--- config.mk ---
export PLATFORM = asap7
export DESIGN_NAME = star_bbox_finder
export DESIGN_NICKNAME = d
export VERILOG_FILES = /design/src/rtl/star_bbox_finder.sv
export SDC_FILE = /design/constraint.sdc
export NUM_CORES = 1
export LEC_CHECK = 0
export ABC_AREA = 1
export BUFFER_PORTS_ARGS = -buffer_cell BUFx2_ASAP7_75t_R
export CAP_MARGIN = 40
export CORE_ASPECT_RATIO = 0.75
export CORE_MARGIN = 0.5
export CORE_UTILIZATION = 50
export CORNER = WC
export DETAILED_ROUTE_END_ITERATION = 8
export GPL_TIMING_DRIVEN = 0
export PLACE_DENSITY = 0.73
export SLEW_MARGIN = 5
export SYNTH_ARGS = -nofsm -noshare
export SYNTH_HDL_FRONTEND = slang
export SYNTH_SLANG_ARGS = --single-unit
--- constraint.sdc ---
# times in ps, capacitances in fF
create_clock -name clk_i -period 530 [get_ports clk_i]
set_input_delay 53 -clock clk_i [delete_from_list [all_inputs] [get_ports clk_i]]
set_output_delay 53 -clock clk_i [all_outputs]
set_load 0.5 [all_outputs]
--- src/rtl/star_bbox_finder.sv ---
// Bounding-box finder: from a bright seed pixel, probes the frame RAM right, left, down and up
// to find the star's extremes and centre, then reports them with a one-cycle done pulse.
module star_bbox_finder #(
  parameter int unsigned X_W       = 3,
  parameter int unsigned Y_W       = 3,
  parameter int unsigned ADDR_W    = 6,
  parameter int unsigned PIX_W     = 3,
  parameter int unsigned X_RES     = 6,
  parameter int unsigned Y_RES     = 6,
  parameter int unsigned THRESHOLD = 0,
  parameter int unsigned RD_LAT    = 1
) (
  input  logic              clk_i,
  input  logic              rst_ni,
  input  logic              start_i,
  input  logic [X_W-1:0]    x_i,
  input  logic [Y_W-1:0]    y_i,
  output logic [ADDR_W-1:0] rd_addr_o,
  input  logic [PIX_W-1:0]  rd_data_i,
  output logic              busy_o,
  output logic              done_o,
  output logic              valid_o,
  output logic [X_W-1:0]    left_o,
  output logic [X_W-1:0]    right_o,
  output logic [X_W-1:0]    mid_x_o,
  output logic [Y_W-1:0]    top_o,
  output logic [Y_W-1:0]    bottom_o,
  output logic [Y_W-1:0]    mid_y_o
);

  localparam logic [X_W-1:0]   XMax = X_W'(X_RES - 1);
  localparam logic [Y_W-1:0]   YMax = Y_W'(Y_RES - 1);
  localparam logic [PIX_W-1:0] Thr  = PIX_W'(THRESHOLD);
  localparam logic [1:0]       Last = 2'(RD_LAT);

  typedef enum logic [2:0] {StIdle, StSeed, StRight, StLeft, StDown, StUp, StDone} state_e;

  state_e         state_q, state_d;
  logic [X_W-1:0] x0_q, x0_d, px_q, px_d, l_q, l_d, r_q, r_d;
  logic [Y_W-1:0] y0_q, y0_d, py_q, py_d, t_q, t_d, b_q, b_d;
  logic [1:0]     cnt_q, cnt_d;
  logic           busy_q, busy_d, done_q, done_d, valid_q, valid_d;
  logic [X_W-1:0] left_q, left_d, right_q, right_d, mid_x_q, mid_x_d;
  logic [Y_W-1:0] top_q, top_d, bottom_q, bottom_d, mid_y_q, mid_y_d;

  logic adv, bright;
  logic go_right, go_left, go_down, go_up, go_done, box_ok;

  assign adv    = (cnt_q == Last);
  assign bright = (rd_data_i > Thr);

  always_comb begin
    state_d  = state_q;
    x0_d     = x0_q;
    y0_d     = y0_q;
    px_d     = px_q;
    py_d     = py_q;
    cnt_d    = cnt_q + 2'd1;
    l_d      = l_q;
    r_d      = r_q;
    t_d      = t_q;
    b_d      = b_q;
    busy_d   = busy_q;
    done_d   = 1'b0;
    valid_d  = valid_q;
    left_d   = left_q;
    right_d  = right_q;
    mid_x_d  = mid_x_q;
    top_d    = top_q;
    bottom_d = bottom_q;
    mid_y_d  = mid_y_q;
    go_right = 1'b0;
    go_left  = 1'b0;
    go_down  = 1'b0;
    go_up    = 1'b0;
    go_done  = 1'b0;
    box_ok   = 1'b0;

    unique case (state_q)
      StIdle: begin
        cnt_d = 2'd0;
        if (start_i) begin
          x0_d   = x_i;
          y0_d   = y_i;
          busy_d = 1'b1;
          if (x_i > XMax || y_i > YMax) begin
            go_done = 1'b1;
          end else begin
            state_d = StSeed;
            px_d    = x_i;
            py_d    = y_i;
          end
        end
      end
      StSeed: if (adv) begin
        if (!bright) begin
          go_done = 1'b1;
        end else begin
          l_d      = x0_q;
          r_d      = x0_q;
          t_d      = y0_q;
          b_d      = y0_q;
          go_right = 1'b1;
        end
      end
      StRight: if (adv) begin
        if (bright) r_d = px_q;
        if (!bright || px_q == XMax) go_left = 1'b1;
        else begin
          px_d  = px_q + 1'b1;
          cnt_d = 2'd0;
        end
      end
      StLeft: if (adv) begin
        if (bright) l_d = px_q;
        if (!bright || px_q == '0) go_down = 1'b1;
        else begin
          px_d  = px_q - 1'b1;
          cnt_d = 2'd0;
        end
      end
      StDown: if (adv) begin
        if (bright) b_d = py_q;
        if (!bright || py_q == YMax) go_up = 1'b1;
        else begin
          py_d  = py_q + 1'b1;
          cnt_d = 2'd0;
        end
      end
      StUp: if (adv) begin
        if (bright) t_d = py_q;
        if (!bright || py_q == '0) begin
          go_done = 1'b1;
          box_ok  = 1'b1;
        end else begin
          py_d  = py_q - 1'b1;
          cnt_d = 2'd0;
        end
      end
      StDone: begin
        state_d = StIdle;
        cnt_d   = 2'd0;
      end
      default: state_d = StIdle;
    endcase

    // Phases with no pixels to probe are skipped in the same cycle, so probes run back to back.
    if (go_right) begin
      if (x0_q == XMax) go_left = 1'b1;
      else begin
        state_d = StRight;
        px_d    = x0_q + 1'b1;
        py_d    = y0_q;
        cnt_d   = 2'd0;
      end
    end
    if (go_left) begin
      if (x0_q == '0) go_down = 1'b1;
      else begin
        state_d = StLeft;
        px_d    = x0_q - 1'b1;
        py_d    = y0_q;
        cnt_d   = 2'd0;
      end
    end
    if (go_down) begin
      px_d = X_W'(({1'b0, l_d} + {1'b0, r_d}) >> 1);
      if (y0_q == YMax) go_up = 1'b1;
      else begin
        state_d = StDown;
        py_d    = y0_q + 1'b1;
        cnt_d   = 2'd0;
      end
    end
    if (go_up) begin
      if (y0_q == '0) begin
        go_done = 1'b1;
        box_ok  = 1'b1;
      end else begin
        state_d = StUp;
        py_d    = y0_q - 1'b1;
        cnt_d   = 2'd0;
      end
    end
    if (go_done) begin
      state_d = StDone;
      done_d  = 1'b1;
      busy_d  = 1'b0;
      valid_d = box_ok;
      if (box_ok) begin
        left_d   = l_d;
        right_d  = r_d;
        top_d    = t_d;
        bottom_d = b_d;
        mid_x_d  = X_W'(({1'b0, l_d} + {1'b0, r_d}) >> 1);
        mid_y_d  = Y_W'(({1'b0, t_d} + {1'b0, b_d}) >> 1);
      end
    end
  end

  always_ff @(posedge clk_i or negedge rst_ni) begin
    if (!rst_ni) begin
      state_q  <= StIdle;
      x0_q     <= '0;
      y0_q     <= '0;
      px_q     <= '0;
      py_q     <= '0;
      cnt_q    <= '0;
      l_q      <= '0;
      r_q      <= '0;
      t_q      <= '0;
      b_q      <= '0;
      busy_q   <= 1'b0;
      done_q   <= 1'b0;
      valid_q  <= 1'b0;
      left_q   <= '0;
      right_q  <= '0;
      mid_x_q  <= '0;
      top_q    <= '0;
      bottom_q <= '0;
      mid_y_q  <= '0;
    end else begin
      state_q  <= state_d;
      x0_q     <= x0_d;
      y0_q     <= y0_d;
      px_q     <= px_d;
      py_q     <= py_d;
      cnt_q    <= cnt_d;
      l_q      <= l_d;
      r_q      <= r_d;
      t_q      <= t_d;
      b_q      <= b_d;
      busy_q   <= busy_d;
      done_q   <= done_d;
      valid_q  <= valid_d;
      left_q   <= left_d;
      right_q  <= right_d;
      mid_x_q  <= mid_x_d;
      top_q    <= top_d;
      bottom_q <= bottom_d;
      mid_y_q  <= mid_y_d;
    end
  end

  // Truncating each operand to ADDR_W gives the same low bits as the full-width product.
  assign rd_addr_o = ADDR_W'(py_q) * ADDR_W'(X_RES) + ADDR_W'(px_q);
  assign busy_o    = busy_q;
  assign done_o    = done_q;
  assign valid_o   = valid_q;
  assign left_o    = left_q;
  assign right_o   = right_q;
  assign mid_x_o   = mid_x_q;
  assign top_o     = top_q;
  assign bottom_o  = bottom_q;
  assign mid_y_o   = mid_y_q;

endmodule

--- asap7_excerpts/config.mk ---
# From asap7/config.mk (excerpt)
# A value set with ?= is a default, which the design's own settings replace.
export DONT_USE_CELLS          = *x1p*_ASAP7* *xp*_ASAP7*
export DONT_USE_CELLS          += SDF* ICG*
export MIN_ROUTING_LAYER       ?= M2
export MIN_CLK_ROUTING_LAYER   ?= M4
export MAX_ROUTING_LAYER       ?= M7
--- asap7_excerpts/tech.lef ---
# From asap7/lef/asap7_tech_1x_201209.lef (excerpt)
LAYER M1
  TYPE ROUTING ;
  DIRECTION VERTICAL ;
  PITCH 0.036 ;
  WIDTH 0.018 ;
END M1
LAYER M2
  TYPE ROUTING ;
  DIRECTION HORIZONTAL ;
  WIDTH 0.018 ;
  PITCH 0.045 0.036 ;
END M2
LAYER M3
  TYPE ROUTING ;
  DIRECTION VERTICAL ;
  PITCH 0.036 ;
  WIDTH 0.018 ;
END M3
LAYER M4
  TYPE ROUTING ;
  DIRECTION HORIZONTAL ;
  PITCH 0.048 ;
  WIDTH 0.024 ;
END M4
LAYER M5
  TYPE ROUTING ;
  DIRECTION VERTICAL ;
  PITCH 0.048 ;
  WIDTH 0.024 ;
END M5
LAYER M6
  TYPE ROUTING ;
  DIRECTION HORIZONTAL ;
  PITCH 0.064 ;
  WIDTH 0.032 ;
END M6
LAYER M7
  TYPE ROUTING ;
  DIRECTION VERTICAL ;
  PITCH 0.064 ;
  WIDTH 0.032 ;
  TYPE ROUTING ;
  DIRECTION VERTICAL ;
END M7
# From asap7/lef/asap7sc7p5t_28_R_1x_220121a.lef (excerpt)
SITE asap7sc7p5t
  CLASS CORE ;
  SIZE 0.054 BY 0.270 ;
END asap7sc7p5t
--- asap7_excerpts/setRC.tcl ---
# From asap7/setRC.tcl (excerpt)
# Resistance in kohm and capacitance in fF, per um of wire. Final timing uses extracted values instead.
set_layer_rc -layer M2 -resistance 4.62311E-02 -capacitance 1.84542E-01
set_layer_rc -layer M3 -resistance 3.63251E-02 -capacitance 1.53955E-01
set_layer_rc -layer M4 -resistance 2.03083E-02 -capacitance 1.89434E-01
set_layer_rc -layer M5 -resistance 1.93005E-02 -capacitance 1.71593E-01
set_layer_rc -layer M6 -resistance 1.18619E-02 -capacitance 1.76146E-01
set_layer_rc -layer M7 -resistance 1.25311E-02 -capacitance 1.47030E-01
set_wire_rc -signal -resistance 3.23151E-02 -capacitance 1.73323E-01
set_wire_rc -clock -resistance 5.13971E-02 -capacitance 1.44549E-01
--- asap7_excerpts/cells.lib ---
/* Parts of the Liberty data used for synthesis and timing (excerpt, values as in the source).
   Cells: for some kinds of gate, the type with the most total area after synthesis of the first
   run. Some cells of the worst setup path after layout of the first run are included. Delay tables
   are given for some arcs of that path. Of an arc's conditions, only those that set its delay on
   the path are kept. All files have the units and conditions of the first. Other cells, attributes
   and tables are omitted. */
/* asap7/lib/NLDM/asap7sc7p5t_INVBUF_RVT_SS_nldm_220122.lib.gz */
library (asap7sc7p5t_INVBUF_RVT_SS_nldm_211120) {
  delay_model : table_lookup;
  capacitive_load_unit (1,ff);
  leakage_power_unit : "1pW";
  time_unit : "1ps";
  voltage_unit : "1V";
  nom_temperature : 100;
  nom_voltage : 0.63;
  operating_conditions (PVT_0P63V_100C) {
    process : 1;
    temperature : 100;
    voltage : 0.63;
  }
  cell (INVx1_ASAP7_75t_R) {
    area : 0.04374;
    leakage_power () {
      value : 707.158;
    }
    pin (Y) {
      direction : output;
      function : "!A";
    }
    pin (A) {
      direction : input;
      capacitance : 0.578766;
    }
  }
}
/* asap7/lib/NLDM/asap7sc7p5t_OA_RVT_SS_nldm_211120.lib.gz */
library (asap7sc7p5t_OA_RVT_SS_nldm_211120) {
  cell (OAI21x1_ASAP7_75t_R) {
    area : 0.11664;
    leakage_power () {
      value : 1909.21;
    }
    pin (Y) {
      direction : output;
      function : "(!A1 * !A2) + (!B)";
    }
    pin (A1) {
      direction : input;
      capacitance : 1.02824;
    }
    pin (A2) {
      direction : input;
      capacitance : 0.874367;
    }
    pin (B) {
      direction : input;
      capacitance : 1.16756;
    }
  }
}
/* asap7/lib/NLDM/asap7sc7p5t_SEQ_RVT_SS_nldm_220123.lib */
library (asap7sc7p5t_SEQ_RVT_SS_nldm_220123) {
  cell (DFFASRHQNx1_ASAP7_75t_R) {
    area : 0.37908;
    leakage_power () {
      value : 4004.39;
    }
    pin (QN) {
      direction : output;
      function : "IQN";
    }
    pin (CLK) {
      direction : input;
      capacitance : 0.433982;
    }
    pin (D) {
      direction : input;
      capacitance : 0.527811;
    }
    pin (RESETN) {
      direction : input;
      capacitance : 0.704025;
    }
    pin (SETN) {
      direction : input;
      capacitance : 1.02641;
    }
    ff (IQN,IQNN) {
      clear : "!SETN";
      clocked_on : "CLK";
      next_state : "!D";
      preset : "!RESETN";
    }
  }
}
/* asap7/lib/NLDM/asap7sc7p5t_SIMPLE_RVT_SS_nldm_211120.lib.gz */
library (asap7sc7p5t_SIMPLE_RVT_SS_nldm_211120) {
  lu_table_template (delay_template_7x7_x1) {
    variable_1 : input_net_transition;
    variable_2 : total_output_net_capacitance;
  }
  cell (FAx1_ASAP7_75t_R) {
    area : 0.20412;
    pin (CON) {
      direction : output;
      function : "(!A * !B) + (!A * !CI) + (!B * !CI)";
      timing () {
        related_pin : "CI";
        timing_sense : negative_unate;
        timing_type : combinational;
        when : "(!A * B)";
        cell_rise (delay_template_7x7_x1) {
          index_1 ("5, 10, 20, 40, 80, 160, 320");
          index_2 ("0.72, 1.44, 2.88, 5.76, 11.52, 23.04, 46.08");
          values ( \
            "27.9516, 37.3704, 55.892, 92.704, 166.124, 312.832, 606.115", \
            "29.31, 38.8267, 57.3897, 94.336, 167.778, 314.371, 607.774", \
            "32.0129, 41.5366, 60.1928, 97.097, 170.549, 317.345, 610.632", \
            "38.159, 47.5405, 66.3862, 103.154, 176.615, 323.43, 616.578", \
            "48.9991, 60.1423, 78.7871, 115.905, 189.378, 335.944, 628.896", \
            "62.8874, 77.562, 102.234, 142.413, 215.432, 362.049, 653.64", \
            "81.2644, 100.136, 133.055, 185.991, 268.186, 413.807, 706.208" \
          );
        }
      }
    }
    pin (SN) {
      direction : output;
      function : "(A * B * !CI) + (A * !B * CI) + (!A * B * CI) + (!A * !B * !CI)";
    }
    pin (A) {
      direction : input;
      capacitance : 1.68142;
    }
    pin (B) {
      direction : input;
      capacitance : 1.83977;
    }
    pin (CI) {
      direction : input;
      capacitance : 1.3961;
    }
  }
  cell (NAND2x2_ASAP7_75t_R) {
    area : 0.1458;
    pin (Y) {
      direction : output;
      function : "(!A) + (!B)";
      timing () {
        related_pin : "B";
        timing_sense : negative_unate;
        timing_type : combinational;
        cell_rise (delay_template_7x7_x1) {
          index_1 ("5, 10, 20, 40, 80, 160, 320");
          index_2 ("1.44, 2.88, 5.76, 11.52, 23.04, 46.08, 92.16");
          values ( \
            "12.5531, 17.464, 26.9056, 45.491, 82.4488, 156.264, 303.832", \
            "14.2328, 19.1879, 28.5666, 47.2106, 84.1938, 158.037, 305.62", \
            "17.7064, 22.496, 32.0957, 50.7864, 87.796, 161.614, 309.143", \
            "23.2688, 29.5775, 39.4848, 58.0699, 95.0399, 168.9, 316.62", \
            "31.0298, 39.5017, 52.8463, 73.075, 109.878, 183.916, 331.318", \
            "41.5587, 53.3511, 71.7059, 99.4374, 140.659, 214.052, 361.348", \
            "56.8336, 72.1431, 97.1598, 135.037, 192.07, 276.073, 422.826" \
          );
        }
      }
    }
    pin (A) {
      direction : input;
      capacitance : 1.79122;
    }
    pin (B) {
      direction : input;
      capacitance : 1.91095;
    }
  }
  cell (NAND3x1_ASAP7_75t_R) {
    area : 0.16038;
    leakage_power () {
      value : 1108.92;
    }
    pin (Y) {
      direction : output;
      function : "(!A) + (!B) + (!C)";
    }
    pin (A) {
      direction : input;
      capacitance : 1.2053;
    }
    pin (B) {
      direction : input;
      capacitance : 1.17111;
    }
    pin (C) {
      direction : input;
      capacitance : 1.11928;
    }
  }
  cell (NOR2x1_ASAP7_75t_R) {
    area : 0.08748;
    leakage_power () {
      value : 1352.53;
    }
    pin (Y) {
      direction : output;
      function : "(!A * !B)";
    }
    pin (A) {
      direction : input;
      capacitance : 0.940205;
    }
    pin (B) {
      direction : input;
      capacitance : 0.955654;
    }
  }
}
After elaboration in Yosys (flattened, before gate mapping)
Index checks and enable logic that the tools add are counted.
{"block": "classes", "n_mul": 1, "n_bitwise": 0, "n_lt_le_gt_ge": 3, "n_eq_ne": 11, "shift": 0, "muxes": 110, "div_mod_pow": 0, "reduce_logical": 18, "add_sub_neg": 12}
{"cell": "2-to-1 mux 3 bit", "n": 52}
{"cell": "2-to-1 mux 1 bit", "n": 33}
{"cell": "2-to-1 mux 2 bit", "n": 16}
{"cell": "one-hot mux 3 bit (2 select lines)", "n": 5}
{"cell": "== test 3 bit (second input constant)", "n": 7}
{"cell": "one-hot mux 3 bit (3 select lines)", "n": 2}
{"cell": "zero test 3 bit", "n": 5}
{"cell": "adder 3 x 1 -> 3 bit (second input constant)", "n": 4}
{"cell": "subtractor 3 x 1 -> 3 bit (second input constant)", "n": 4}
{"cell": "one-hot mux 2 bit (5 select lines)", "n": 1}
{"cell": "adder 3 x 3 -> 4 bit", "n": 2}
{"cell": "adder 6 x 3 -> 6 bit", "n": 1}
{"cell": "== test 3 x 2 -> 1 bit (second input constant)", "n": 2}
{"cell": "greater-than comparator 3 bit (second input constant)", "n": 2}
{"cell": "AND reduction 2 bit", "n": 3}
{"cell": "logical OR 1 bit", "n": 5}
{"cell": "multiplier 3 x 2 -> 5 bit (second input constant)", "n": 1}
{"cell": "OR reduction 5 bit", "n": 1}
{"cell": "nonzero test 2 bit", "n": 2}
{"cell": "== test 3 x 1 -> 1 bit (second input constant)", "n": 1}
{"cell": "greater-than comparator 3 x 1 -> 1 bit (second input constant)", "n": 1}
{"cell": "one-hot mux 1 bit (3 select lines)", "n": 1}
{"cell": "adder 2 x 1 -> 2 bit (second input constant)", "n": 1}
{"cell": "== test 2 x 1 -> 1 bit (second input constant)", "n": 1}
{"cell": "2 further kinds", "n": 2}
{"block": "totals", "romBits": 0, "inputBits": 12, "memories": 0, "latch_bits": 0, "reg_bits": 50, "elab_cells": 174, "mem_bits_rw": 0}

Logic depth before layout (Yosys ltp)
Gate-level depths: netlist of the first run.
{"block": "logic_depth", "ltp_word": 14, "mapped_depth": 15}

Least setup slack after synthesis of the first run
Ideal clock, no wire load.
{"block": "synth_timing", "kind": "reg2reg", "start": "register cnt_q[0]", "end": "register px_q[1]", "period_less_slack_ps": 604.3, "required_time_ps": 490.9, "path_stages_with_launch": 15, "setup_slack_ps": -74.3, "arrival_ps": 565.3, "n_path_buf": 2, "cell_sequence": "DFFASRHQNx1 INVx2 NAND2x1 AOI21x1 BUFx5 BUFx2 NAND2x1 NOR2x1 NOR3x1 NOR2x1 FAx1 INVx1 NAND3x1 NAND2x1 OAI21x1"}
{"block": "synth_between", "elab_chain_len": 8, "elab_cells_between_ends": 26, "classes_between": "1 x add/sub; 1 x eq/ne; 24 x mux"}
{"item": "start, declared", "line": "41", "source": "logic [1:0] cnt_q, cnt_d;"}
{"item": "start signal, assigned", "line": "228", "source": "cnt_q <= cnt_d;"}
{"item": "== test 2 x 1 -> 1 bit (*)", "line": "49", "source": "assign adv = (cnt_q == Last);"}
{"item": "2-to-1 mux 3 bit (on tied branches)", "line": "114, 106"}
{"item": "one-hot mux 3 bit (3 select lines)", "line": "79", "source": "unique case (state_q)"}
{"item": "2-to-1 mux 3 bit", "line": "149", "source": "if (x0_q == XMax) go_left = 1'b1;"}
{"item": "2-to-1 mux 3 bit", "line": "148", "source": "if (go_right) begin"}
{"item": "2-to-1 mux 3 bit", "line": "158", "source": "if (x0_q == '0) go_down = 1'b1;"}
{"item": "2-to-1 mux 3 bit", "line": "157", "source": "if (go_left) begin"}
{"item": "2-to-1 mux 3 bit (*)", "line": "166", "source": "if (go_down) begin"}
{"item": "via px_d[1]", "line": "39", "source": "logic [X_W-1:0] x0_q, x0_d, px_q, px_d, l_q, l_d, r_q, r_d;"}
{"item": "end signal, assigned", "line": "226", "source": "px_q <= px_d;"}
{"item": "end, declared", "line": "39"}
The timed path passes the listed nets; every way through them passes the cells marked *.
A chain may end at the register's enable or synchronous reset.

Worst setup path after layout of the first run
{"block": "layout_timing", "start": "register cnt_q[1]", "end": "register px_q[0]"}
Same word-level chain as after synthesis.

The excerpt's cells in the synthesized netlist of the first run
{"cell_type": "DFFASRHQNx1", "n": 50, "total_area_um2": 18.954}
{"cell_type": "OAI21x1", "n": 46, "total_area_um2": 5.365}
{"cell_type": "NAND3x1", "n": 27, "total_area_um2": 4.330}
{"cell_type": "INVx1", "n": 88, "total_area_um2": 3.849}
{"cell_type": "NOR2x1", "n": 44, "total_area_um2": 3.849}
{"cell_type": "NAND2x2", "n": 7, "total_area_um2": 1.021}
{"cell_type": "FAx1", "n": 3, "total_area_um2": 0.612}
{"cell_type": "types not in the excerpt (30)", "n": 211, "total_area_um2": 21.753}
{"cell_type": "total", "n": 476, "total_area_um2": 59.734}

Worst setup path after layout of the first run, arc by arc
Extracted parasitics: loads include the wires, and delays are computed at the effective capacitance, not at the whole load.
{"block": "layout_path_start", "kind": "reg2reg", "launch_clk_at_ps": 88.6}
{"cell_type": "DFFASRHQNx1", "arc": "CLK -> QN", "edges": "rise -> fall", "input_wire_delay_ps": 0.0, "input_slew_ps": 48.8, "load_fF": 3.21, "arc_delay_ps": 121.1, "t_out_ps": 209.7}
{"cell_type": "NAND2x2", "arc": "B -> Y", "edges": "fall -> rise", "input_wire_delay_ps": 0.2, "input_slew_ps": 63.9, "load_fF": 2.57, "arc_delay_ps": 33.7, "t_out_ps": 243.6}
{"cell_type": "AOI21x1", "arc": "B -> Y", "edges": "rise -> fall", "input_wire_delay_ps": 0.5, "input_slew_ps": 38.0, "load_fF": 1.18, "arc_delay_ps": 21.2, "t_out_ps": 265.3}
{"cell_type": "BUFx6f", "arc": "A -> Y", "edges": "fall -> fall", "input_wire_delay_ps": 0.1, "input_slew_ps": 30.0, "load_fF": 9.17, "arc_delay_ps": 38.3, "t_out_ps": 303.7}
{"cell_type": "NAND2x2", "arc": "A -> Y", "edges": "fall -> rise", "input_wire_delay_ps": 1.9, "input_slew_ps": 25.1, "load_fF": 5.12, "arc_delay_ps": 34.0, "t_out_ps": 339.6}
{"cell_type": "NOR2x1", "arc": "B -> Y", "edges": "rise -> fall", "input_wire_delay_ps": 0.5, "input_slew_ps": 48.4, "load_fF": 1.47, "arc_delay_ps": 27.9, "t_out_ps": 368.0}
{"cell_type": "OR3x1", "arc": "B -> Y", "edges": "fall -> fall", "input_wire_delay_ps": 0.1, "input_slew_ps": 41.0, "load_fF": 4.09, "arc_delay_ps": 71.0, "t_out_ps": 439.1}
{"cell_type": "FAx1", "arc": "CI -> CON", "edges": "fall -> rise", "input_wire_delay_ps": 0.1, "input_slew_ps": 53.8, "load_fF": 1.41, "arc_delay_ps": 51.4, "t_out_ps": 490.7}
{"cell_type": "FAx1", "arc": "CON -> SN", "edges": "rise -> fall", "input_wire_delay_ps": 0.0, "input_slew_ps": 75.6, "load_fF": 0.71, "arc_delay_ps": 31.0, "t_out_ps": 521.7}
{"cell_type": "BUFx3", "arc": "A -> Y", "edges": "fall -> fall", "input_wire_delay_ps": 0.1, "input_slew_ps": 45.2, "load_fF": 2.10, "arc_delay_ps": 39.9, "t_out_ps": 561.6}
{"cell_type": "AO21x1", "arc": "B -> Y", "edges": "fall -> fall", "input_wire_delay_ps": 0.4, "input_slew_ps": 15.7, "load_fF": 1.51, "arc_delay_ps": 38.8, "t_out_ps": 600.8}
{"cell_type": "OAI21x1", "arc": "B -> Y", "edges": "fall -> rise", "input_wire_delay_ps": 0.2, "input_slew_ps": 23.2, "load_fF": 0.67, "arc_delay_ps": 13.6, "t_out_ps": 614.6}
{"block": "layout_path_end", "arrival_ps": 614.7, "required_time_ps": 597.8, "setup_slack_ps": -16.8}

==> flow_summary.toml, run 1 <==
[power]
powerDensity_nw_per_um2 = 9909
power_mw = 0.7567
p_leak_nw = 850.1
ir_drop_v = 0.002957

[logic_synthesis]
netlist_area_um2 = 59.73
synth_top_area_cell = "DFFASRHQNx1"
yosys.area.top_type_share_pct = 31.73
synth_cell_type_count = 37
ys_warn_count = 1
ys_seq_area_share_pct = 31.73
synth_common_cells = "INVx1, DFFASRHQNx1, NAND2x1"
netlist_instances = 476
avgSynthCellArea_um2 = 0.1255
synth_ff_type = "DFFASRHQNx1"
synth.area.top_cells = "DFFASRHQNx1, OAI21x1, NAND3x1"
ys_seq_elements = 50
synth_most_common_cell = "INVx1"
async_flop_share_pct = 100.0

[timing]
period_needed_ps = 546.8
slew_headroom_pct = 52.10
tightest_slew_ps = 153.3
setup-violations-final = 20
timing.hold.ws_ps = 14.50
post-route-period-util_pct = 103.2
finalWorstSetupSlack_ps = -16.83
rsz0062_at_grt = "true"
setup-tns-final_ps = -134.2
maxSlewViolCount = 0
hold_viol = 0
skew_ps = 8.296
fmax_ghz = 1.829

[job]
timing.max_cap.violations = 0

[routing]
routedWlPerCell_um = 1.897
drt-total-wl_mm = 1.368
num_vias = 4843
ant_nets = 0
routed_via_density = 6.717
drtIter0Drc = 113
drc = 0
drtPass1Iterations = 4

[critical_path]
critPathMaxStageDelay_ps = 121
arrival_ps = 615
path_class = "flip-flop to flip-flop"
required_ps = 598
crit_chain = "NAND2x2 -> AOI21x1 -> BUFx6f -> NAND2x2 -> NOR2x1 -> OR3x1 -> FAx1 -> BUFx3 -> AO21x1 -> OAI21x1"
crit_slowest_cell = "DFFASRHQNx1"
cp-start-kind = "flip-flop"
r2r_end = "px_q[0]"
cp-end-kind = "flip-flop"
r2r_start = "cnt_q[1]"
crit_path_frequent_cell = "NAND2x2"
rr_worst_depth = 10
cp.buffers_inverters = 2
critical-path-top-delay-family = "simple AND/OR/NAND/NOR gates"
critPathMaxFanout = 7
setup.reg_to_reg.worst_slack_ps = -17

[worst_hold_path]
worst_hold_path.endpoint = "y0_q[1]"
hold_path_class = "input pin to flip-flop"
whs_path_depth = 3
hp-start = "y_i[1]"

[clock_network]
clock_latency_ps = 89
clkSinkCount = 50
htreeDepth = 2
clk_pin_slew_ps = 49
cts.path.max_buffers = 2
cts-buffers-inserted = 5
cts_tree = "built"
cts_root_buffer = "BUFx4"

[cells_and_area]
drive_gt1_share_pct = 33.84
final_area_um2 = 76.37
finalNonFillerCells = 721
utilization_pct = 66.40
antennaDiodeCount = 0
synthToLayoutAreaGrowth_pct = 27.85
seqCellArea_um2 = 18.95
fillCellCount = 608
multi_input_area_um2 = 34.54
finalNetCount = 668

[floorplan]
die_area_um2 = 142.6
die_h_um = 10.47
row_count = 34
coreArea_um2 = 115.0
initial_core_util_pct = 51.94
io_pins = 39
die_w_um = 13.62

[placed_design]
numPortBuffers = 37
placed_area_um2 = 67.27
dp.final_hpwl_um = 989.3
dp_slack_ps = -123.0
dp.cells = 631
gp_congestion = 0.6152

[run_status]
status = "finished, violations left"
violations = "setup timing"

[global_routing]
grt_pass1_wl_mm = 2.126
grt_use_total_pct = 11.82
grt_pass1_vias = 4392
gr-total-overflow = 0
grt_max_degree = 30
[registers in the layout, summed over array words and instances, names as in the netlist]
| signal | flops |
|---|---|
| left_o | 3 |
| top_o | 3 |
| cnt_q | 2 |
| r_q | 3 |
| l_q | 3 |
| x0_q | 3 |
| done_o | 1 |
| px_q | 3 |
| py_q | 3 |
| busy_o | 1 |
| mid_y_o | 3 |
| y0_q | 3 |
| mid_x_o | 3 |
| b_q | 3 |
| right_o | 3 |
| bottom_o | 3 |
| state_q | 3 |
| t_q | 3 |
| valid_o | 1 |
[area by class of cell]
cell class	count	share of cell area, %
plain buffers	19	3.456
clock buffers	5	0.6682
clock inverters	2	0.3055
inverters	96	6.052
multi-input cells	307	45.23
flip-flops and latches	50	24.82
well taps	68	2.596
tie cells	50	2.864
repair buffers	124	14.01
[layer usage]
layer	track usage [%]	wire length, um	vias up
M1	-	-	1798
M2	30.14	514	2669
M3	23.25	668	346
M4	2.620	166	30
M5	1.712	18	0
M6	0	0	0
M7	0	0	-
[cells in the final DEF, fill, tap and decap left out, types with 18 or more instances in the layout]
cell	synthesis	final
DFFASRHQNx1	50	50
OAI21x1	46	46
TIEHIx1	1	50
BUFx3	1	18
AOI21x1	31	31
NOR2x1	44	38
INVx1	88	79
NAND3x1	27	26
BUFx6f	3	20
NAND2x1	48	42
BUFx2	13	98
AND3x1	22	20
AO21x1	30	30
[power breakdown]
group / internal (mW) / switching (mW) / total [mW]
clock network: 0.0159 / 0.0318 / 0.0477
registers: 0.139 / 0.0191 / 0.158
logic: 0.249 / 0.301 / 0.551
total: 0.404 / 0.352 / 0.757
[kinds of logic (layout without fill, tap and decap cells)]
family | count (synthesis) | after routing | share of synthesized area [%]
buffers and inverters | 118 | 246 | 11.91
XOR/XNOR | 6 | 6 | 1.611
other | 1 | 50 | 0.07322
adder cells (fa/ha/maj) | 3 | 3 | 1.025
AO/OA/AOI/OAI | 122 | 122 | 22.58
flip-flops | 50 | 50 | 31.73
AND/OR/NAND/NOR | 176 | 176 | 31.07
[worst min-delay path, stage by stage]
cell    delay, ps
BUFx2          27
AND3x1         24
AO21x1         25
[worst max path at each step]
stage	start	end	slack (ps)	cells past startpoint
final	cnt_q[1]	px_q[0]	-17	10
after global routing	cnt_q[0]	px_q[0]	-39	13
after CTS	state_q[1]	px_q[0]	-13	12
after detailed placement	cnt_q[0]	px_q[0]	-123	12
after global placement	cnt_q[0]	px_q[0]	-117	12
after floorplan	cnt_q[0]	mid_y_o[1]	-53	15
[repair_timing]
action / CTS / global route
cloned: 1 / 2
endpoints found under the hold margin: 21 / 3
pin swaps: 25 / 28
endpoints found under the setup margin: 31 / 31
hold buffers: 2 / 1
setup buffers: 57 / 25
resized for setup: 30 / 21
(Power assumes the default switching activity.)
==> inputs of run 2 (changes only) <==
--- a/config.mk
+++ b/config.mk
@@ -12,9 +12,11 @@
 export CORE_MARGIN = 0.5
 export CORE_UTILIZATION = 50
 export CORNER = WC
+export CTS_BUF_LIST = BUFx4_ASAP7_75t_R
 export DETAILED_ROUTE_END_ITERATION = 8
 export GPL_TIMING_DRIVEN = 0
 export PLACE_DENSITY = 0.73
+export SKIP_LAST_GASP = 1
 export SLEW_MARGIN = 5
 export SYNTH_ARGS = -nofsm -noshare
 export SYNTH_HDL_FRONTEND = slang
==> run 2 against run 1 <==
Effect of this change:
- the flow still finishes with violations (setup timing)
- register-to-register slack about the same
- critical endpoint unchanged
- critical path depth increased by 2
- worst hold slack got worse by 1.2 ps
- final area increased by 2.7%
- largest cell class unchanged
- worst setup slack got worse by 1.0 ps
- combinational power increased by 2%
- global-route usage unchanged
- clock skew decreased by 0.13 ps
==> flow_summary.toml, run 2 (synthesis gave the netlist of run 1 again) <==
[clock_network]
clkSinkCount = 50
cts_root_buffer = "BUFx4"
clock_latency_ps = 90
htreeDepth = 2
cts-buffers-inserted = 5
cts.path.max_buffers = 2
cts_tree = "built"
clk_pin_slew_ps = 49

[power]
p_int_mw = 0.4109
p_leak_nw = 878.7
power_frac_clock_pct = 6.2
ir_drop_v = 0.002949
switching_share_pct = 46.50
seqPwrFrac_pct = 20.5
p_sw_mw = 0.3579
powerDensity_nw_per_um2 = 9808
comb_power_share_pct = 73.3

[cells_and_area]
antennaDiodeCount = 0
finalNetCount = 673
drive_gt1_share_pct = 35.87
synthToLayoutAreaGrowth_pct = 31.37
layout_common_cells = "BUFx2, INVx1, DFFASRHQNx1, TIEHIx1, OAI21x1"
layout_commonest_cell = "BUFx2"

[critical_path]
critPathMaxFanout = 7
cp-start-kind = "flip-flop"
rr_worst_depth = 12
required_ps = 599
cp-end-kind = "flip-flop"
arrival_ps = 617
path_class = "flip-flop to flip-flop"

[routing]
routedWlPerCell_um = 1.894
drtPass1Iterations = 4
ant_nets = 0
routed_via_density = 6.664
drc = 0
num_vias = 4838
drt-total-wl_mm = 1.375
drtIter0Drc = 109

[placed_design]
gp_congestion = 0.6152
numPortBuffers = 37
dp_slack_ps = -123.0
dp.final_hpwl_um = 989.3

[worst_hold_path]
whs_path_depth = 3
hold_path_class = "input pin to flip-flop"

[global_routing]
grt_pass1_vias = 4392
grt_max_degree = 30
grt_use_total_pct = 11.82
gr-total-overflow = 0
grt_pass1_wl_mm = 2.126

[floorplan]
row_count = 34
die_area_um2 = 142.6
coreArea_um2 = 115.0
initial_core_util_pct = 51.94
die_w_um = 13.62
io_pins = 39
die_h_um = 10.47

[run_status]
violations = "setup timing"
status = "finished, violations left"

[timing]
rsz0062_at_grt = "true"
finalWorstSetupSlack_ps = -17.83
setup-tns-final_ps = -179.5
period_needed_ps = 547.8
tightest_slew_ps = 153.9
skew_ps = 8.161
slew_headroom_pct = 51.91
post-route-period-util_pct = 103.4
maxSlewViolCount = 0
timing.hold.ws_ps = 13.29
hold_viol = 0
fmax_ghz = 1.825
setup-violations-final = 21

[job]
timing.max_cap.violations = 0
==> run 2: area by class of cell <==
cell class	count	area, um2
multi-input combinational	307	36.06
tap	68	1.983
clock inverter	2	0.2333
inverter	96	4.607
fill	607	36.54
sequential	50	18.95
buffer	20	2.945
tie	50	2.187
clock buffer	5	0.5103
timing repair buffer	128	10.99
==> run 2: timing repair <==
action                                 CTS  global route
hold buffers                             2             1
pin swaps                               25            24
cloned                                   1             1
resized for setup                       29            31
setup endpoints to repair               31            31
setup buffers                           57            30
endpoints found under the hold margin   21             3
==> run 2: final timing paths <==
path | startpoint | endpoint | slack, ps
worst min register to register | busy_o | busy_o | 87
worst max register to register | cnt_q[1] | px_q[0] | -18
min in group asynchronous | rst_ni | right_o[0] | 23
worst max-delay path | cnt_q[1] | px_q[0] | -18
max in group asynchronous | rst_ni | py_q[2] | 426
worst min-delay path | y_i[1] | y0_q[1] | 13
==> run 2: worst max-delay path, stage by stage, from the launching register on <==
cell and delay (ps):
DFFASRHQNx1 121, NAND2x2 34, AOI21x1 21, BUFx6f 39
NAND2x2 34, BUFx6f 34, NOR2x2 16, NOR3x1 28
NOR2x1 27, FAx1 76, BUFx3 40, AO21x1 39
OAI21x1 14
==> run 2: power by group through the flow <==
stage | combinational (mW) | sequential (mW) | clock (mW)
after floorplan | 0.381 | 0.160 | 0
after CTS | 0.521 | 0.158 | 0.0477
after detailed placement | 0.455 | 0.162 | 0
after global routing | 0.587 | 0.160 | 0.0507
after global placement | 0.450 | 0.162 | 0
final | 0.564 | 0.158 | 0.0478
==> run 2: layer usage <==
layer / up-vias / GRT usage (%) / routed length [um]
M4: 42 / 2.620 / 162
M2: 2670 / 30.14 / 506
M5: 2 / 1.712 / 25
M1: 1799 / - / -
M7: - / 0 / 0
M3: 325 / 23.25 / 678
M6: 0 / 0 / 3
==> run 2: through the flow <==
step | power [mW] | utilization (%) | instance area [um2] | std cells
floorplan | 0.5412 | - | 62.26 | 525
global placement | 0.6116 | 58.20 | 66.94 | 630
detailed placement | 0.6170 | 58.49 | 67.27 | 631
CTS | 0.7263 | 64.11 | 73.73 | 696
global route | 0.7974 | 68.23 | 78.47 | 726
finish | 0.7696 | 68.23 | 78.47 | 726
==> inputs of run 3 (changes only) <==
--- a/config.mk
+++ b/config.mk
@@ -15,7 +15,7 @@
 export CTS_BUF_LIST = BUFx4_ASAP7_75t_R
 export DETAILED_ROUTE_END_ITERATION = 8
 export GPL_TIMING_DRIVEN = 0
-export PLACE_DENSITY = 0.73
+export PLACE_DENSITY = 0.74
 export SKIP_LAST_GASP = 1
 export SLEW_MARGIN = 5
 export SYNTH_ARGS = -nofsm -noshare
==> run 3 against run 2 <==
Effect of this change:
- the flow still finishes with violations (setup timing)
- sequential share of layout area up 0.28 points
- first-iteration DRC count down 39%
- die area unchanged
- non-clock buffer count down 7
- final cell count down 0.83%
- critical path depth up 3
- maximum frequency up 0.38%
- via count down 1.7%
- clock power down 2%
- worst setup slack better by 2.0 ps
- sequential power about the same
- global-route usage down 0.099 points
- critical path type unchanged
- largest cell class unchanged
==> flow_summary.toml, run 3 (synthesis gave the netlist of run 1 again) <==
[floorplan]
io_pins = 39
coreArea_um2 = 115.0
die_w_um = 13.62
die_h_um = 10.47
initial_core_util_pct = 51.94
die_area_um2 = 142.6
row_count = 34

[placed_design]
dp.cells = 631
placed_area_um2 = 67.27
dp.final_hpwl_um = 992.4
dp_slack_ps = -114.8
numPortBuffers = 37
gp_congestion = 0.6120

[clock_network]
cts_tree = "built"
cts.path.max_buffers = 2
clk_pin_slew_ps = 45
clock_latency_ps = 87
clkSinkCount = 50
cts-buffers-inserted = 5
htreeDepth = 2
cts_root_buffer = "BUFx4"

[critical_path]
r2r_end = "mid_y_o[1]"
crit_chain = "BUFx3 -> NAND2x2 -> AOI21x1 -> BUFx6f -> NAND2x2 -> NOR2x1 -> INVx1 -> AND3x2 -> INVx2 -> AND2x4 -> FAx1 -> INVx1 -> AOI211x1 -> NOR2x1 -> OAI21x1"
required_ps = 589
cp-end-kind = "flip-flop"
critPathMaxStageDelay_ps = 102
startpoint = "cnt_q[1]"
path_class = "flip-flop to flip-flop"
rr_worst_depth = 15
arrival_ps = 605
crit_end = "mid_y_o[1]"
r2r_start = "cnt_q[1]"
cp-start-kind = "flip-flop"
crit_slowest_cell = "DFFASRHQNx1"
setup.reg_to_reg.worst_slack_ps = -16
critPathMaxFanout = 6

[timing]
period_needed_ps = 545.8
timing.hold.ws_ps = 2.939
hold_viol = 0
maxSlewViolCount = 0
setup-violations-final = 5
rsz0062_at_grt = "true"
skew_ps = 7.156
post-route-period-util_pct = 103.0
fmax_ghz = 1.832
slew_headroom_pct = 51.86
finalWorstSetupSlack_ps = -15.78
tightest_slew_ps = 154.0

[routing]
drtIter0Drc = 66
drt-m2-wl_um = 516
drt-total-wl_mm = 1.377
drc = 0
m3_length_um = 663
ant_nets = 0
routedWlPerCell_um = 1.913
wl_m4_um = 171
num_vias = 4754
routed_via_density = 6.603
drtPass1Iterations = 4

[cells_and_area]
drive_gt1_share_pct = 35.43
fillCellCount = 594
layout_commonest_cell = "BUFx2"
finalNetCount = 666
finalNonFillerCells = 720
synthToLayoutAreaGrowth_pct = 29.88
final_area_um2 = 77.58
layout_common_cells = "BUFx2, INVx1, DFFASRHQNx1, TIEHIx1, OAI21x1"
utilization_pct = 67.46
antennaDiodeCount = 0

[power]
comb_power_share_pct = 73.2
ir_drop_v = 0.003203
powerDensity_nw_per_um2 = 9860
p_leak_nw = 852.8
p_sw_mw = 0.3537
power_frac_clock_pct = 6.1
p_int_mw = 0.4104
switching_share_pct = 46.24
seqPwrFrac_pct = 20.6

[run_status]
violations = "setup timing"
status = "finished, violations left"

[global_routing]
grt_pass1_wl_mm = 2.079
grt_pass1_vias = 4262
grt_use_total_pct = 11.72
grt_max_degree = 30
gr-total-overflow = 0

[job]
timing.max_cap.violations = 0

[worst_hold_path]
hold_path_class = "input pin to async pin"
==> run 3: layer usage <==
layer	GRT usage (%)	part of all wire [%]
M4	2.819	12
M2	29.67	37
M7	0	0
M6	0	0
M3	22.59	48
M5	2.362	1.8
==> run 3: how the worst min path moves through the flow <==
stage,to,slack [ps],cells past startpoint
floorplan,b_q[0],25,0
global placement,busy_o,85,1
detailed placement,right_o[2],74,1
CTS,right_o[0],5,3
global route,right_o[0],-0.4,3
finish,right_o[0],3,3
==> run 3: layout make-up <==
type	count	area [um2]	share of cell area, %
tap	68	1.983	2.556
multi-input combinational	307	35.85	46.21
buffer	20	2.916	3.759
clock buffer	6	0.6124	0.7893
clock inverter	2	0.1604	0.2067
timing repair buffer	121	10.26	13.23
inverter	96	4.651	5.995
sequential	50	18.95	24.43
tie	50	2.187	2.819
==> run 3: through the flow <==
stage | setup TNS (ps) | power, mW
after global placement | -1089 | 0.6112
after floorplan | -273.7 | 0.5412
final | -61.69 | 0.7650
after CTS | -49.22 | 0.7251
after detailed placement | -1207 | 0.6166
after global routing | -258.7 | 0.7935
==> run 3: critical path: cells and delay by family, from the launching register on <==
family | cells | cell delay [ps]
simple gates | 6 | 180
buf+inv | 5 | 130
flops | 1 | 102
compound gates | 3 | 66
fa+ha+maj | 1 | 39
==> run 3: power groups by stage <==
stage	clock (mW)	sequential, mW	combinational [mW]
2_1_floorplan	0	0.160	0.381
3_3_place_gp	0	0.162	0.449
3_5_place_dp	0	0.162	0.454
4_1_cts	0.0477	0.158	0.519
5_1_grt	0.0500	0.160	0.583
6_report	0.0468	0.158	0.560
==> run 3: what timing repair did <==
action,4_1_cts,5_1_grt
setup endpoints to repair,31,32
hold buffers,2,0
hold endpoints to repair,21,0
gates resized for setup,42,22
setup buffers,54,26
pin swaps,27,32
gates cloned,1,0
